This run uses the IHP SG13G2 PDK with a modified .lib file. The gates' delay, capacitance and power values were changed, so the results differ from those of the original IHP SG13G2. The other PDK files (.lef, .gds, wire RC) are unchanged.

==> src/rtl/mux4x1_arbiter.sv <==
// Round-robin arbiter sharing one serial line among four requesters.
// Each grant owns the line for FRAME_LEN cycles; data_out is the gated 4:1 mux.
module mux4x1_arbiter #(
  parameter int FRAME_LEN = 8,
  parameter int CNT_W     = 8
) (
  input  logic       clk,
  input  logic       reset,
  input  logic [3:0] req,
  input  logic [3:0] data_in,
  output logic [3:0] grant,
  output logic [1:0] sel,
  output logic       busy,
  output logic       done,
  output logic       data_out
);

  localparam logic [CNT_W-1:0] LOAD = CNT_W'(FRAME_LEN - 1);

  typedef enum logic {IDLE, SERVE} state_e;

  state_e            state_q, state_d;
  logic [3:0]        grant_q, grant_d;
  logic [1:0]        sel_q, sel_d;
  logic              busy_q, busy_d;
  logic [CNT_W-1:0]  cnt_q, cnt_d;
  logic [1:0]        last_q, last_d;

  logic [1:0]        base;
  logic [1:0]        idx;
  logic [1:0]        winner;
  logic              found;
  logic              frame_end;

  assign frame_end = busy_q && (cnt_q == '0);

  // At a frame end the just-served index becomes "last" for this search.
  always_comb begin
    base   = (state_q == SERVE) ? sel_q : last_q;
    idx    = 2'd0;
    winner = 2'd0;
    found  = 1'b0;
    for (int i = 1; i <= 4; i++) begin
      idx = base + 2'(i);
      if (!found && req[idx]) begin
        found  = 1'b1;
        winner = idx;
      end
    end
  end

  always_comb begin
    state_d = state_q;
    grant_d = grant_q;
    sel_d   = sel_q;
    busy_d  = busy_q;
    cnt_d   = cnt_q;
    last_d  = last_q;
    case (state_q)
      IDLE: begin
        if (found) begin
          state_d = SERVE;
          grant_d = 4'b0001 << winner;
          sel_d   = winner;
          busy_d  = 1'b1;
          cnt_d   = LOAD;
        end
      end
      SERVE: begin
        if (cnt_q != '0) begin
          cnt_d = cnt_q - 1'b1;
        end else begin
          last_d = sel_q;
          if (found) begin
            grant_d = 4'b0001 << winner;
            sel_d   = winner;
            cnt_d   = LOAD;
          end else begin
            state_d = IDLE;
            grant_d = 4'b0000;
            busy_d  = 1'b0;
          end
        end
      end
      default: state_d = IDLE;
    endcase
  end

  always_ff @(posedge clk) begin
    if (reset) begin
      state_q <= IDLE;
      grant_q <= 4'b0000;
      sel_q   <= 2'd0;
      busy_q  <= 1'b0;
      cnt_q   <= '0;
      last_q  <= 2'd3;
    end else begin
      state_q <= state_d;
      grant_q <= grant_d;
      sel_q   <= sel_d;
      busy_q  <= busy_d;
      cnt_q   <= cnt_d;
      last_q  <= last_d;
    end
  end

  assign grant    = grant_q;
  assign sel      = sel_q;
  assign busy     = busy_q;
  assign done     = frame_end;
  assign data_out = busy_q & data_in[sel_q];

endmodule

==> config.mk <==
export PLATFORM = ihp-sg13g2
export DESIGN_NAME = mux4x1_arbiter
export DESIGN_NICKNAME = d
export VERILOG_FILES = /design/src/rtl/mux4x1_arbiter.sv
export SDC_FILE = /design/constraint.sdc
export NUM_CORES = 1
export LEC_CHECK = 0
export BUFFER_PORTS_ARGS = -buffer_cell sg13g2_buf_2
export CORE_UTILIZATION = 34
export CTS_BUF_LIST = sg13g2_buf_8
export CTS_CLUSTER_SIZE = 4
export DETAILED_ROUTE_END_ITERATION = 8
export LIB_FILES = /design/modified/sg13g2_stdcell_typ_1p20V_25C.lib
export PLACE_DENSITY = 0.52
export SYNTH_ARGS = -nofsm -noshare
export SYNTH_HDL_FRONTEND = slang
export SYNTH_SLANG_ARGS = --single-unit
==> constraint.sdc <==
create_clock -name clk -period 2.1 [get_ports clk]
set_input_delay 0.42 -clock clk [delete_from_list [all_inputs] [get_ports clk]]
set_output_delay 0.42 -clock clk [all_outputs]
set_load 0.03 [all_outputs]
==> ihp-sg13g2_excerpts/config.mk <==
# Excerpt of ihp-sg13g2/config.mk
# The design's config.mk overrides what is set with ?=.
export DONT_USE_CELLS += \
sg13g2_lgcp_1 \
sg13g2_sighold \
sg13g2_slgcp_1 \
sg13g2_dfrbp_2
export IO_PLACER_V ?= Metal2
export IO_PLACER_H ?= Metal3
export CORE_MARGIN ?= 17.5
export PLACE_DENSITY ?= 0.65
export MIN_ROUTING_LAYER    ?= Metal2
export MAX_ROUTING_LAYER    ?= Metal5
==> ihp-sg13g2_excerpts/tech.lef <==
# Excerpt of ihp-sg13g2/lef/sg13g2_tech.lef
LAYER Metal1
  TYPE ROUTING ;
  DIRECTION HORIZONTAL ;
  PITCH 0.42 ;
  WIDTH 0.16 ;
END Metal1
LAYER Metal2
  TYPE ROUTING ;
  DIRECTION VERTICAL ;
  PITCH 0.48 ;
  WIDTH 0.20 ;
END Metal2
LAYER Metal3
  TYPE ROUTING ;
  DIRECTION HORIZONTAL ;
  PITCH 0.42 ;
  WIDTH 0.20 ;
END Metal3
LAYER Metal4
  TYPE ROUTING ;
  DIRECTION VERTICAL ;
  PITCH 0.48 ;
  WIDTH 0.20 ;
END Metal4
LAYER Metal5
  TYPE ROUTING ;
  DIRECTION HORIZONTAL ;
  PITCH 0.42 ;
  WIDTH 0.20 ;
END Metal5
# Excerpt of ihp-sg13g2/lef/sg13g2_stdcell.lef
SITE CoreSite
  CLASS CORE ;
  SIZE 0.48 BY 3.78 ;
END CoreSite
==> ihp-sg13g2_excerpts/setRC.tcl <==
# Excerpt of ihp-sg13g2/setRC.tcl
# Resistance in kohm and capacitance in pF, per um of wire. Final timing uses extracted values instead.
set_layer_rc -layer Metal2 -resistance 2.53519E-03 -capacitance 1.69121E-04
set_layer_rc -layer Metal3 -resistance 1.54329E-03 -capacitance 1.82832E-04
set_layer_rc -layer Metal4 -resistance 6.31424E-04 -capacitance 1.66454E-04
set_layer_rc -layer Metal5 -resistance 6.84051E-04 -capacitance 8.57431E-05
set_wire_rc -signal -resistance 2.07259E-03 -capacitance 1.73072E-04
set_wire_rc -clock -resistance 2.48603E-03 -capacitance 1.44812E-04
==> ihp-sg13g2_excerpts/modified/cells.lib <==
/* modified .lib (not the original values) */
/* An excerpt, not the whole library; the values are the modified ones that the flow read. It holds,
   for a selection of cell families, the type with the most instances after synthesis of run 1. Some
   cells of the worst setup path after layout of run 1 are included. Delay tables are given for some
   arcs of that path, cut to the rows and columns near its slews and loads. The other tables are
   samples, cut to their first index points. Other cells, attributes and tables are omitted. */
/* /design/modified/sg13g2_stdcell_typ_1p20V_25C.lib (modified) */
library (sg13g2_stdcell_typ_1p20V_25C) {
  delay_model : table_lookup;
  capacitive_load_unit (1,pf);
  leakage_power_unit : "1pW";
  time_unit : "1ns";
  voltage_unit : "1V";
  input_threshold_pct_fall : 50;
  input_threshold_pct_rise : 50;
  nom_voltage : 1.2;
  output_threshold_pct_fall : 50;
  output_threshold_pct_rise : 50;
  slew_lower_threshold_pct_fall : 20;
  slew_lower_threshold_pct_rise : 20;
  slew_upper_threshold_pct_fall : 80;
  slew_upper_threshold_pct_rise : 80;
  power_lut_template (POWER_7x7ds1) {
    variable_1 : input_transition_time;
    variable_2 : total_output_net_capacitance;
  }
  lu_table_template (TIMING_DELAY_7x7ds1) {
    variable_1 : input_net_transition;
    variable_2 : total_output_net_capacitance;
  }
  power_lut_template (passive_POWER_7x1ds1) {
    variable_1 : input_transition_time;
  }
  cell (sg13g2_a21oi_1) {
    area : 9.072;
    cell_leakage_power : 112.187;
    pin (Y) {
      direction : "output";
      function : "!((A1*A2)+B1)";
      timing () {
        related_pin : "A1";
        timing_sense : negative_unate;
        timing_type : combinational;
        cell_rise (TIMING_DELAY_7x7ds1) {
          index_1 ("0.0186, 0.0966");
          index_2 ("0.001, 0.0234, 0.039");
          values ( \
            "0.0403428, 0.153685, 0.231113", \
            "0.0624771, 0.181599, 0.259392" \
          );
        }
      }
      internal_power () {
        related_pin : "B1";
        rise_power (POWER_7x7ds1) {
          index_1 ("0.0186, 0.0966, 0.174");
          index_2 ("0.001, 0.0234");
          values ( \
            "0.00260164, 0.00312072", \
            "0.00253268, 0.00283201", \
            "0.00271133, 0.0027432" \
          );
        }
      }
    }
    pin (A1) {
      direction : "input";
      capacitance : 0.00250155;
      rise_capacitance : 0.00247831;
      fall_capacitance : 0.00252479;
    }
    pin (A2) {
      direction : "input";
      capacitance : 0.00253108;
      rise_capacitance : 0.00256953;
      fall_capacitance : 0.00249262;
    }
    pin (B1) {
      direction : "input";
      capacitance : 0.00238898;
      rise_capacitance : 0.0024475;
      fall_capacitance : 0.00233047;
    }
  }
  cell (sg13g2_and2_1) {
    area : 9.072;
    cell_leakage_power : 100.455;
    pin (X) {
      direction : "output";
      function : "(A*B)";
      timing () {
        related_pin : "B";
        timing_sense : positive_unate;
        timing_type : combinational;
        cell_fall (TIMING_DELAY_7x7ds1) {
          index_1 ("0.0186, 0.0966");
          index_2 ("0.001, 0.0234");
          values ( \
            "0.0669748, 0.128582", \
            "0.106129, 0.168969" \
          );
        }
      }
    }
    pin (A) {
      direction : "input";
      capacitance : 0.00213575;
      rise_capacitance : 0.00213727;
      fall_capacitance : 0.00213422;
    }
    pin (B) {
      direction : "input";
      capacitance : 0.00213034;
      rise_capacitance : 0.00217518;
      fall_capacitance : 0.0020855;
    }
  }
  cell (sg13g2_buf_1) {
    area : 7.2576;
    cell_leakage_power : 94.8726;
    pin (X) {
      direction : "output";
      function : "A";
    }
    pin (A) {
      direction : "input";
      capacitance : 0.00230866;
      rise_capacitance : 0.00233858;
      fall_capacitance : 0.00227873;
    }
  }
  cell (sg13g2_buf_2) {
    area : 9.072;
    pin (X) {
      direction : "output";
      function : "A";
      timing () {
        related_pin : "A";
        timing_sense : positive_unate;
        timing_type : combinational;
        cell_fall (TIMING_DELAY_7x7ds1) {
          index_1 ("0.0186, 0.0966");
          index_2 ("0.001, 0.0468, 0.078");
          values ( \
            "0.0390705, 0.0784435, 0.100932", \
            "0.0622904, 0.102495, 0.125038" \
          );
        }
      }
    }
    pin (A) {
      direction : "input";
      capacitance : 0.00267165;
      rise_capacitance : 0.00271626;
      fall_capacitance : 0.00262703;
    }
  }
  cell (sg13g2_dfrbpq_1) {
    area : 48.9888;
    cell_leakage_power : 581.988;
    pin (Q) {
      direction : "output";
      function : "IQ";
      timing () {
        related_pin : "CLK";
        timing_sense : non_unate;
        timing_type : rising_edge;
        cell_rise (TIMING_DELAY_7x7ds1) {
          index_1 ("0.0186, 0.0966, 0.174");
          index_2 ("0.001, 0.0234");
          values ( \
            "0.146933, 0.208263", \
            "0.18225, 0.24412", \
            "0.206379, 0.268135" \
          );
        }
      }
    }
    pin (CLK) {
      direction : "input";
      capacitance : 0.00265889;
      rise_capacitance : 0.00285058;
      fall_capacitance : 0.00243526;
      internal_power () {
        rise_power (passive_POWER_7x1ds1) {
          index_1 ("0.0186, 0.0966, 0.174");
          values ( \
            "0.0100526, 0.00970106, 0.00972508" \
          );
        }
      }
    }
    pin (D) {
      direction : "input";
      capacitance : 0.00136284;
      rise_capacitance : 0.00135315;
      fall_capacitance : 0.00137253;
    }
    pin (RESET_B) {
      direction : "input";
      capacitance : 0.00488319;
      rise_capacitance : 0.00489273;
      fall_capacitance : 0.00487524;
    }
    ff (IQ,IQN) {
      clear : "RESET_B'";
      clocked_on : "CLK";
      next_state : "D";
    }
  }
  cell (sg13g2_inv_1) {
    area : 5.4432;
    cell_leakage_power : 83.1642;
    pin (Y) {
      direction : "output";
      function : "!(A)";
      timing () {
        related_pin : "A";
        timing_sense : negative_unate;
        timing_type : combinational;
        cell_rise (TIMING_DELAY_7x7ds1) {
          index_1 ("0.0186, 0.0966");
          index_2 ("0.001, 0.0234");
          values ( \
            "0.0234438, 0.0967825", \
            "0.0454101, 0.145212" \
          );
        }
      }
    }
    pin (A) {
      direction : "input";
      capacitance : 0.00217926;
      rise_capacitance : 0.00221859;
      fall_capacitance : 0.00213994;
    }
  }
  cell (sg13g2_mux2_1) {
    area : 18.144;
    cell_leakage_power : 288.217;
    pin (X) {
      direction : "output";
      function : "(!S*A0)+(S*A1)";
    }
    pin (A0) {
      direction : "input";
      capacitance : 0.00219663;
      rise_capacitance : 0.00223018;
      fall_capacitance : 0.00216308;
    }
    pin (A1) {
      direction : "input";
      capacitance : 0.00227884;
      rise_capacitance : 0.00231225;
      fall_capacitance : 0.00224543;
    }
    pin (S) {
      direction : "input";
      capacitance : 0.00398974;
      rise_capacitance : 0.00402631;
      fall_capacitance : 0.00395318;
    }
  }
  cell (sg13g2_mux4_1) {
    area : 38.1024;
    pin (X) {
      direction : "output";
      function : "(A0*(!S0*!S1))+(A1*(S0*!S1))+(A2*(!S0*S1))+(A3*(S0*S1))";
      timing () {
        related_pin : "A3";
        timing_sense : positive_unate;
        timing_type : combinational;
        cell_fall (TIMING_DELAY_7x7ds1) {
          index_1 ("0.0186, 0.0966");
          index_2 ("0.001, 0.0234, 0.039");
          values ( \
            "0.180228, 0.265221, 0.307264", \
            "0.212339, 0.297184, 0.339498" \
          );
        }
      }
    }
    pin (A0) {
      direction : "input";
      capacitance : 0.0021981;
      rise_capacitance : 0.00223245;
      fall_capacitance : 0.00216375;
    }
    pin (A1) {
      direction : "input";
      capacitance : 0.00218019;
      rise_capacitance : 0.00221243;
      fall_capacitance : 0.00214796;
    }
    pin (A2) {
      direction : "input";
      capacitance : 0.00219703;
      rise_capacitance : 0.00223001;
      fall_capacitance : 0.00216405;
    }
    pin (A3) {
      direction : "input";
      capacitance : 0.00224582;
      rise_capacitance : 0.00227788;
      fall_capacitance : 0.00221375;
    }
    pin (S0) {
      direction : "input";
      capacitance : 0.00651654;
      rise_capacitance : 0.00776622;
      fall_capacitance : 0.00526685;
    }
    pin (S1) {
      direction : "input";
      capacitance : 0.00396426;
      rise_capacitance : 0.00400791;
      fall_capacitance : 0.00392061;
    }
  }
  cell (sg13g2_nand2_1) {
    area : 7.2576;
    cell_leakage_power : 77.9958;
    pin (Y) {
      direction : "output";
      function : "!(A*B)";
      timing () {
        related_pin : "A";
        timing_sense : negative_unate;
        timing_type : combinational;
        cell_rise (TIMING_DELAY_7x7ds1) {
          index_1 ("0.0186, 0.0966, 0.174");
          index_2 ("0.001, 0.0234");
          values ( \
            "0.0186288, 0.0712254", \
            "0.0358386, 0.106201", \
            "0.044427, 0.133913" \
          );
        }
      }
    }
    pin (A) {
      direction : "input";
      capacitance : 0.00219331;
      rise_capacitance : 0.00222501;
      fall_capacitance : 0.00216161;
    }
    pin (B) {
      direction : "input";
      capacitance : 0.00226337;
      rise_capacitance : 0.00235298;
      fall_capacitance : 0.00217375;
    }
  }
  cell (sg13g2_nor2_1) {
    area : 7.2576;
    cell_leakage_power : 62.1926;
    pin (Y) {
      direction : "output";
      function : "!(A+B)";
      timing () {
        related_pin : "A";
        timing_sense : negative_unate;
        timing_type : combinational;
        cell_rise (TIMING_DELAY_7x7ds1) {
          index_1 ("0.0186, 0.0966");
          index_2 ("0.001, 0.0234");
          values ( \
            "0.030622, 0.126229", \
            "0.0478957, 0.148949" \
          );
        }
      }
    }
    pin (A) {
      direction : "input";
      capacitance : 0.00294946;
      rise_capacitance : 0.00292181;
      fall_capacitance : 0.0029771;
    }
    pin (B) {
      direction : "input";
      capacitance : 0.00283149;
      rise_capacitance : 0.00290299;
      fall_capacitance : 0.00275998;
    }
  }
  cell (sg13g2_o21ai_1) {
    area : 9.072;
    cell_leakage_power : 112.71;
    pin (Y) {
      direction : "output";
      function : "!((A1+A2)*B1)";
      timing () {
        related_pin : "A1";
        timing_sense : negative_unate;
        timing_type : combinational;
        cell_rise (TIMING_DELAY_7x7ds1) {
          index_1 ("0.0186, 0.0966");
          index_2 ("0.001, 0.0234, 0.039");
          values ( \
            "0.0494627, 0.165484, 0.244928", \
            "0.0705577, 0.189464, 0.269117" \
          );
        }
      }
      internal_power () {
        related_pin : "B1";
        rise_power (POWER_7x7ds1) {
          index_1 ("0.0186, 0.0966, 0.174");
          index_2 ("0.001, 0.0234");
          values ( \
            "0.00153626, 0.00200214", \
            "0.00139714, 0.00178803", \
            "0.00153165, 0.00165681" \
          );
        }
      }
    }
    pin (A1) {
      direction : "input";
      capacitance : 0.00330412;
      rise_capacitance : 0.0033949;
      fall_capacitance : 0.00321334;
    }
    pin (A2) {
      direction : "input";
      capacitance : 0.00327379;
      rise_capacitance : 0.00345699;
      fall_capacitance : 0.00309059;
    }
    pin (B1) {
      direction : "input";
      capacitance : 0.00314544;
      rise_capacitance : 0.00323363;
      fall_capacitance : 0.00305725;
    }
  }
  cell (sg13g2_or2_1) {
    area : 9.072;
    cell_leakage_power : 87.3202;
    pin (X) {
      direction : "output";
      function : "(A+B)";
      timing () {
        related_pin : "A";
        timing_sense : positive_unate;
        timing_type : combinational;
        cell_rise (TIMING_DELAY_7x7ds1) {
          index_1 ("0.0186, 0.0966, 0.174");
          index_2 ("0.001, 0.0234, 0.039");
          values ( \
            "0.045657, 0.0990962, 0.134277", \
            "0.0757596, 0.129623, 0.164846", \
            "0.0951726, 0.14974, 0.18493" \
          );
        }
      }
    }
    pin (A) {
      direction : "input";
      capacitance : 0.00214781;
      rise_capacitance : 0.00213959;
      fall_capacitance : 0.00215603;
    }
    pin (B) {
      direction : "input";
      capacitance : 0.00199849;
      rise_capacitance : 0.0020436;
      fall_capacitance : 0.00195338;
    }
  }
  cell (sg13g2_tiehi) {
    area : 7.2576;
    cell_leakage_power : 65.034;
    pin (L_HI) {
      direction : "output";
      function : "1";
    }
  }
  cell (sg13g2_xnor2_1) {
    area : 14.5152;
    cell_leakage_power : 138.285;
    pin (Y) {
      direction : "output";
      function : "!(A^B)";
      timing () {
        related_pin : "A";
        timing_sense : non_unate;
        timing_type : combinational;
        cell_rise (TIMING_DELAY_7x7ds1) {
          index_1 ("0.0186, 0.0966");
          index_2 ("0.001, 0.0234, 0.039");
          values ( \
            "0.0571159, 0.195736, 0.290164", \
            "0.0860347, 0.229512, 0.324323" \
          );
        }
      }
    }
    pin (A) {
      direction : "input";
      capacitance : 0.00522826;
      rise_capacitance : 0.00525913;
      fall_capacitance : 0.0051974;
    }
    pin (B) {
      direction : "input";
      capacitance : 0.00473213;
      rise_capacitance : 0.00475194;
      fall_capacitance : 0.00471232;
    }
  }
}
(results with the modified .lib)
* Word level (Yosys, flattened, before mapping)
Cells that the tools add are included.
Storage, ports and cells: bits in registers 18, latch bits 0, bits in writable memories 0, ROM bits 0, output and inout port bits 9, memories 0
Operators by class: $add $sub $neg 4, multiply operators 0, div/mod/pow operators 0, order comparisons 5, equality and inequality tests 3, shift operators 1, multiplexer cells 36, bitwise gates (word level) 3, reduce and logical (&&, ||, !) cells 12
Operator list (number):
- two-way mux 8 bit | 2
- one-hot mux 8 bit (2 select lines) | 1
- < comparator 2 x 3 -> 1 bit, second input constant | 5
- two-way mux 1 bit | 14
- two-way mux 2 bit | 7
- two-way mux 4 bit | 3
- binary-select mux 1 bit (select 2 bit) | 5
- zero test 8 bit | 1
- one-hot mux 4 bit (2 select lines) | 1
- nonzero test 8 bit | 1
- subtractor 8 x 1 -> 8 bit, second input constant | 1
- != test 2 bit, second input constant | 3
- adder 2 bit, second input constant | 2
- logical AND 1 bit | 4
- one-hot mux 1 bit (2 select lines) | 2
- one-hot mux 2 bit (2 select lines) | 1
- AND reduction 2 bit | 2
- << shifter 1 x 2 -> 4 bit, first input constant | 1
- zero test 1 bit | 3
- AND reduction 3 bit | 1
- adder 2 x 1 -> 2 bit, second input constant | 1
- inverter 1 bit | 2
- AND 1 bit | 1

* Longest topological paths before layout
Gate-level depths: netlist of run 1.
depth in word-level cells 18, depth in mapped cells 7, depth with buffers taken out 6

* Worst setup path before layout of run 1
OpenSTA, ideal clock, no wires.
path type input to output, start input data_in[3], end output data_out, arrival 0.752 ns, slack 0.928 ns, stages 2, path buffers 0, cell sequence mux4_1 and2_1
Between the ends: word-level cells in the longest chain between the ends 3
Ends and longest elaborated chain:
- from (decl) | RTL line 10 | input logic [3:0] data_in,
- binary-select mux 1 bit (select 2 bit) | RTL line 111 | assign data_out = busy_q & data_in[sel_q];
- two-way mux 1 bit (implied by the code) | RTL line 111
- AND 1 bit | RTL line 111
- to (decl) | RTL line 15 | output logic data_out
No other way between the ends. The select of a mux whose other input is x is not followed.

* Worst setup path in the final report of run 1
Ends and elaborated chain as after synthesis.

* The excerpt's cells in the synthesized netlist of run 1
Cells by type:
- dfrbpq_1 | number 18, area 881.8 um2
- a21oi_1 | number 13, area 117.9 um2
- o21ai_1 | number 11, area 99.8 um2
- nor2_1 | number 11, area 79.8 um2
- nand2_1 | number 8, area 58.1 um2
- inv_1 | number 8, area 43.5 um2
- and2_1 | number 4, area 36.3 um2
- buf_1 | number 4, area 29.0 um2
- mux2_1 | number 3, area 54.4 um2
- or2_1 | number 3, area 27.2 um2
- xnor2_1 | number 2, area 29.0 um2
- mux4_1 | number 1, area 38.1 um2
- tiehi | number 1, area 7.3 um2
- other types (13) | number 32, area 355.6 um2
- total | number 119, area 1857.9 um2

* Cell delays on the worst setup path of the routed design of run 1
With extracted wires. A load is pins plus wire; the timer also models wire resistance, so a delay can differ from the table's value at that load.
Start of the path: path type input to output, arrival at the input port 0.4200 ns
Arcs:
- buf_2 | arc A -> X, edges fall -> fall, wire delay to the input 0.0000 ns, input transition 0.0001 ns, load 0.0032 pF, arc delay 0.0354 ns, arrival at the output 0.4555 ns
- mux4_1 | arc A3 -> X, edges fall -> fall, wire delay to the input 0.0000 ns, input transition 0.0116 ns, load 0.0073 pF, arc delay 0.2013 ns, arrival at the output 0.6568 ns
- and2_1 | arc B -> X, edges fall -> fall, wire delay to the input 0.0001 ns, input transition 0.0528 ns, load 0.0031 pF, arc delay 0.0901 ns, arrival at the output 0.7469 ns
- buf_2 | arc A -> X, edges fall -> fall, wire delay to the input 0.0000 ns, input transition 0.0240 ns, load 0.0332 pF, arc delay 0.0681 ns, arrival at the output 0.8150 ns
At the end point: arrival 0.8155 ns, data required time 1.6800 ns, slack 0.8645 ns

(results with the modified .lib)
==> metrics.txt, run 1 <==
final instance area 2273 um^2; post-synthesis cell area 1858 um^2; Area Growth Syn to Fin 22.36%; Critical Path End Type output pin; WL final 3.383 mm; num tapcells 0; worst-margin pin slew 0.2773 ns; post-synthesis sequential area ratio 47.46%; RSZ-0062 raised after global routing false; Yosys warnings 1; cts-stage hold buffer count 0; max-fanout violation count 0; final core occ 43.10%; buffer and inverter count on the worst path 2; crit path DAT 0.82 ns; Bufs on Longest Clock Path 2; most frequent cells in the layout dfrbpq_1 (18), tiehi (18), buf_2 (18), a21oi_1 (13); Final Hold Viols 0; Worst-Skew Late Latency 0.09 ns; fin nets 171; Setup Fix Bufs, Post-CTS 0; final hold slack 0.2515 ns; Final Cycle Share 58.83%; Clock Pin Slew Worst Setup and Hold Paths 0.02 ns; #FFs+latches synth 18; worst clock skew 0.0007065 ns; CP Launch Type primary input; CTS resizes 0; clk sinks 18; Syn Inst Count 119; leak pwr 214.8 nW; outcome complete, no violations; Num CTS Buffers 5; CTS tree built; I/O Buffers 18; share of cells above drive strength 1 16.15%; routability-driven placement congestion ratio 0.4894; Avg WL per Cell 21.01 um; H-Tree Depth 2; IO Pins 19; largest net degree at the start of global routing 9; Initial Util 35.23%; die width 108.9 um; vias per cell 5.547; Worst Path Max Fanout 1; critical path's slowest cell mux4_1; final cell count without fillers 161; Crit Path Category primary input to output pin; Overflow after GRT 0; Root Driver buf_8; Overall Global Routing Usage 4.378%; number of inserted diodes 0; worst-path cell chain buf_2 > mux4_1 > and2_1 > buf_2; # DRC 0; Rel. slew slack 88.94%; Min-Delay Path Class flip-flop to flip-flop; die area 11,860 um^2; first-pass GRT wire length 5.544 mm; Max VDD drop 2.564 mV; Final Slew Violations 0; placed inst area 2145 um^2; max-cap viol count 0; Power Dens Cells 379.3 nW/um^2; Cell Count Post-Placement 154; cell repeated most along the worst path buf_2; vias in the first global route 936; DRT Pass-1 Iters 3; CP required 1.68 ns; DP Wirelength 2.572 mm; crit path time final 1.235 ns; crit-path leading delay family multiplexers; Die H 108.9 um; post-route ant nets 0; synth unique cells 26; initial antenna violation count 0; routed via count 893; core box area 5274 um^2; Initial DRC Count 49; crit-path max cell delay 0.20 ns; FMAX 809.4 MHz; # setup viols final 0; row count 19; syn avg cell area 15.61 um^2; Setup TNS Final 0 ns
==> layer usage <==
layer / track usage [%] / up-vias / wire length [um]
Metal3: 7.219 / 7 / 1609
Metal2: 10.67 / 392 / 1741
Metal5: 0 / - / 0
Metal4: 0.08084 / 0 / 31
Metal1: - / 494 / -
==> final cells by class <==
| cell class | instances | area [um^2] |
|---|---|---|
| clock inverter | 2 | 10.89 |
| tie | 18 | 130.6 |
| timing repair buffer | 22 | 192.3 |
| fill | 342 | 3001 |
| clock buffer | 5 | 117.9 |
| multi-input combinational | 88 | 896.3 |
| sequential | 18 | 881.8 |
| inverter | 8 | 43.55 |
==> cells by family after synthesis <==
group / synth area share, %
flip-flops: 47.46
XOR/XNOR: 1.563
multiplexers: 4.980
buffers and inverters: 3.906
AND/OR/NAND/NOR: 26.17
other: 0.3906
AO/OA/AOI/OAI: 15.53
==> cells in the mapped netlist <==
library cell  number  area (um^2)
nand3_1            5        45.36
nor2b_1            6        54.43
xnor2_1            2        29.03
or2_1              3        27.22
inv_1              8        43.55
or4_1              2        29.03
nand3b_1           1        12.70
nor2_1            11        79.83
mux4_1             1        38.10
dfrbpq_1          18        881.8
a21o_1             1        12.70
o21ai_1           11        99.79
nand2_1            8        58.06
a221oi_1           4        58.06
buf_1              4        29.03
nor3_2             2        32.66
nand2b_1           5        45.36
mux2_1             3        54.43
nor4_1             2        21.77
and2_1             4        36.29
a21oi_1           13        117.9
or3_1              1        12.70
nor2_2             1        10.89
nor3_1             1        9.072
tiehi              1        7.258
nand4_1            1        10.89
==> power breakdown <==
group / internal (mW) / total [mW] / switching, mW
sequential: 0.449 / 0.465 / 0.0154
combinational: 0.0616 / 0.132 / 0.0706
clock: 0.166 / 0.265 / 0.0988
==> through the flow <==
stage / setup slack (ns) / power, mW
after floorplan: 0.9275 / 0.5608
after global placement: 0.8567 / 0.5978
after detailed placement: 0.8431 / 0.5996
after CTS: 0.8572 / 0.8697
after global routing: 0.8286 / 0.9047
final: 0.8645 / 0.8623
==> tightest hold or removal path: cells and delay by family, from the launching register on <==
kind,cells,cell delay (ns)
flip-flops,1,0.15
AO/OA/AOI/OAI,1,0.04
AND/OR/NAND/NOR,1,0.02
==> path summary, 6_finish.rpt <==
| path | from | to | slack, ns | cells past startpoint |
|---|---|---|---|---|
| min reg2reg | grant[1] | grant[1] | 0.25 | 2 |
| max | data_in[3] | data_out | 0.86 | 4 |
| min | grant[1] | grant[1] | 0.25 | 2 |
| max reg2reg | state_q | grant[2] | 0.95 | 5 |
==> registers in the layout (all words and copies together) (netlist names) <==
name     cells
state_q      1
grant        4
cnt_q        8
busy         1
last_q       2
sel          2
(Power assumes the default switching activity.)
==> run 2, diff against run 1 <==
ABC_AREA = 1   (was default)
PLACE_DENSITY = 0.51   (was 0.52)
clock period = 1.15 ns   (was 2.1 ns; I/O delays follow)
(results with the modified .lib)
==> run 2 against run 1 <==
- routed wire length up 32%
- highest routed layer unchanged
- sequential cell count is the same
- synthesized cell count increased by 58%
- power is 120% higher
- synthesized area grew 25%
- critical path depth grew 11
- design area grew 22%
- sequential power up 95%
- largest cell class unchanged
- critical path type is now flip-flop to flip-flop
- non-clock buffer count up 5
- via count increased by 42%
- worst hold slack hardly changed
- global-route usage grew 0.26 points
==> metrics.txt, run 2 <==
outcome complete, no violations; Post-synth top cells nand2_1 (42), nor2_1 (29), dfrbpq_1 (18); fin nets 246 (+44%); Root Driver buf_8; most frequent cell after synthesis nand2_1; max-fanout violation count 0 (unchanged); synth unique cells 26 (unchanged); Clock Pin Slew Worst Setup and Hold Paths 0.02 ns (about the same); Setup WS pre-CTS 0.03033 ns (-0.8128 ns); cts-stage hold buffer count 0 (unchanged); max-cap viol count 0 (unchanged); first-pass GRT wire length 7.329 mm (+32%); Critical R2R Capture grant[0]; Overall Global Routing Usage 4.641% (+0.26 points); vias in the first global route 1,273 (+36%); share of cells above drive strength 1 19.49% (+3.3 points); leak pwr 262.5 nW (+22%); Num CTS Buffers 5 (unchanged); Initial DRC Count 35 (-29%); routability-driven placement congestion ratio 0.4774 (-2.5%); crit path time final 1.038 ns; hold depth 2 (unchanged); row count 21 (+2); initial antenna violation count 0 (unchanged); num tapcells 0 (unchanged); worst-margin pin slew 0.1779 ns (-0.09940 ns); final hold slack 0.2518 ns (+0.0002690 ns); post-synthesis sequential area ratio 37.82% (-9.6 points); vias per cell 5.373 (-3.1%); commonest non-fill, non-tap cell in the layout nand2_1; worst clock skew 0.002650 ns (+0.001943 ns); largest area contributor in the netlist dfrbpq_1; hold path startpoint reset; Crit Path Category flip-flop to flip-flop; core box area 6516 um^2 (+24%); final instance area 2774 um^2 (+22%); Max VDD drop 5.911 mV (+130%); post-route ant nets 0 (unchanged); # DRC 0 (unchanged); #FFs+latches synth 18 (unchanged); I/O Buffers 18 (unchanged); Largest register FFs 8 (unchanged); Most flops, register cnt_q; R2R Setup Slk 0.11 ns (-0.84 ns); Area Growth Syn to Fin 18.99%; die area 13,880 um^2 (+17%); IO Pins 19 (unchanged); die width 117.8 um (+8.2%); Yosys warnings 1 (unchanged); Bufs on Longest Clock Path 2 (unchanged); WHS Endpoint cnt_q[5]; Overflow after GRT 0 (unchanged); Die H 117.8 um (+8.2%); R2R Path Start state_q; largest net degree at the start of global routing 9 (unchanged); Power Dens Cells 699.2 nW/um^2 (+84%); Rel. slew slack 92.90% (+4.0 points); top cells by area, synth dfrbpq_1 (38%), nand2_1 (13%), nor2_1 (9.0%), nand3_1 (5.8%), a21oi_1 (4.7%); most frequent cells in the layout nand2_1 (42), nor2_1 (28), buf_2 (19), inv_1 (18), tiehi (18); reg2reg path depth 15 (+10); Critical Path End Type flip-flop; number of inserted diodes 0 (unchanged); Final Cycle Share 90.24%; Setup TNS Final 0 ns (unchanged); Setup WS post-layout 0.1122 ns (-0.7523 ns); final cell count without fillers 236 (+47%); Initial Util 35.78% (+0.56 points); Syn Inst Count 188 (+58%); Worst Path Max Fanout 7 (+6); Final Slew Violations 0 (unchanged); FMAX 963.6 MHz; Final Hold Viols 0 (unchanged); H-Tree Depth 2 (unchanged); Avg WL per Cell 18.88 um (-10%); DP Wirelength 3.661 mm (+42%); RSZ-0062 raised after global routing false; crit path DAT 1.01 ns (+0.19 ns); CP Launch Type flip-flop; placed inst area 2624 um^2 (+22%); clk sinks 18 (unchanged); dominant synthesized flop cell dfrbpq_1; share of the synthesized area in the top cell type 37.82% (-9.6 points); CTS tree built; Worst-Skew Late Latency 0.09 ns (about the same); CP required 1.12 ns (-0.56 ns); post-synthesis cell area 2332 um^2 (+25%); routed via count 1,268 (+42%); Min-Delay Path Class primary input to flip-flop; syn avg cell area 12.40 um^2 (-21%); Cell Count Post-Placement 227 (+47%); WL final 4.456 mm (+32%); DRT Pass-1 Iters 4 (+1); # setup viols final 0 (unchanged)
-- run 2: changes by cell type in the layout (fill, tap and decap cells not counted), moves of 8 or more --
cell,delta
nand3_1,+10
inv_1,+8
nor2_1,+17
nand2_1,+34
nand2_2,+8
-- run 2: worst max path at each step --
| stage | startpoint | end | slack (ns) | cells after the start |
|---|---|---|---|---|
| final | state_q | grant[0] | 0.11 | 15 |
| after global routing | state_q | grant[0] | 0.0004 | 15 |
| after CTS | state_q | grant[0] | 0.02 | 15 |
| after detailed placement | state_q | grant[0] | 0.03 | 15 |
| after global placement | state_q | grant[0] | 0.07 | 15 |
| after floorplan | sel[0] | grant[3] | 0.17 | 14 |
-- run 2: per-layer routing --
metal	track usage [%]	up-vias	wire length, um
Metal1	-	690	-
Metal2	10.87	558	2336
Metal3	8.021	20	2047
Metal4	0	0	72
Metal5	0	-	0
-- run 2: worst max-delay path, stage by stage, from the launching register on --
cell,delay [ns]
dfrbpq_2,0.21
inv_8,0.05
nand2_2,0.04
nand2_2,0.06
buf_2,0.07
nand2_1,0.03
nand2_1,0.05
nor2_1,0.07
nor2_1,0.03
nand2_1,0.04
nor2_1,0.03
inv_2,0.03
nand2_2,0.07
nor3_1,0.08
nor2b_1,0.03
nor2b_1,0.04
-- run 2: cell families after synthesis --
| kind of cell | after synthesis | synth area share [%] |
|---|---|---|
| buf+inv | 26 | 8.638 |
| simple gates | 116 | 41.25 |
| other cells | 1 | 0.3113 |
| mux | 1 | 0.7782 |
| xor+xnor | 2 | 1.245 |
| flops | 18 | 37.82 |
| compound gates | 24 | 9.958 |
-- run 2: timing repair --
action	in CTS	in global routing
endpoints found under the setup margin	0	12
resized for setup	0	3
setup buffers	0	2
-- run 2: through the flow --
step	utilization [%]	power, mW
2_1_floorplan	-	1.314
3_3_place_gp	40.27	1.455
3_5_place_dp	40.27	1.462
4_1_cts	42.24	1.958
5_1_grt	42.58	2.066
6_report	42.58	1.940
-- run 2: layout make-up --
| cell class | instances | area, um^2 |
|---|---|---|
| Timing Repair Buffer | 27 | 230.4 |
| Inverter | 23 | 156.0 |
| Tie cell | 18 | 130.6 |
| Clock inverter | 2 | 10.89 |
| Multi-Input combinational cell | 143 | 1245 |
| Clock buffer | 5 | 117.9 |
| Sequential cell | 18 | 883.6 |
| Fill cell | 447 | 3741 |
-- run 2: power breakdown --
part / total (mW) / switching [mW] / internal [mW]
combinational: 0.552 / 0.336 / 0.216
clock: 0.481 / 0.177 / 0.304
sequential: 0.907 / 0.0392 / 0.867
total: 1.94 / 0.553 / 1.39
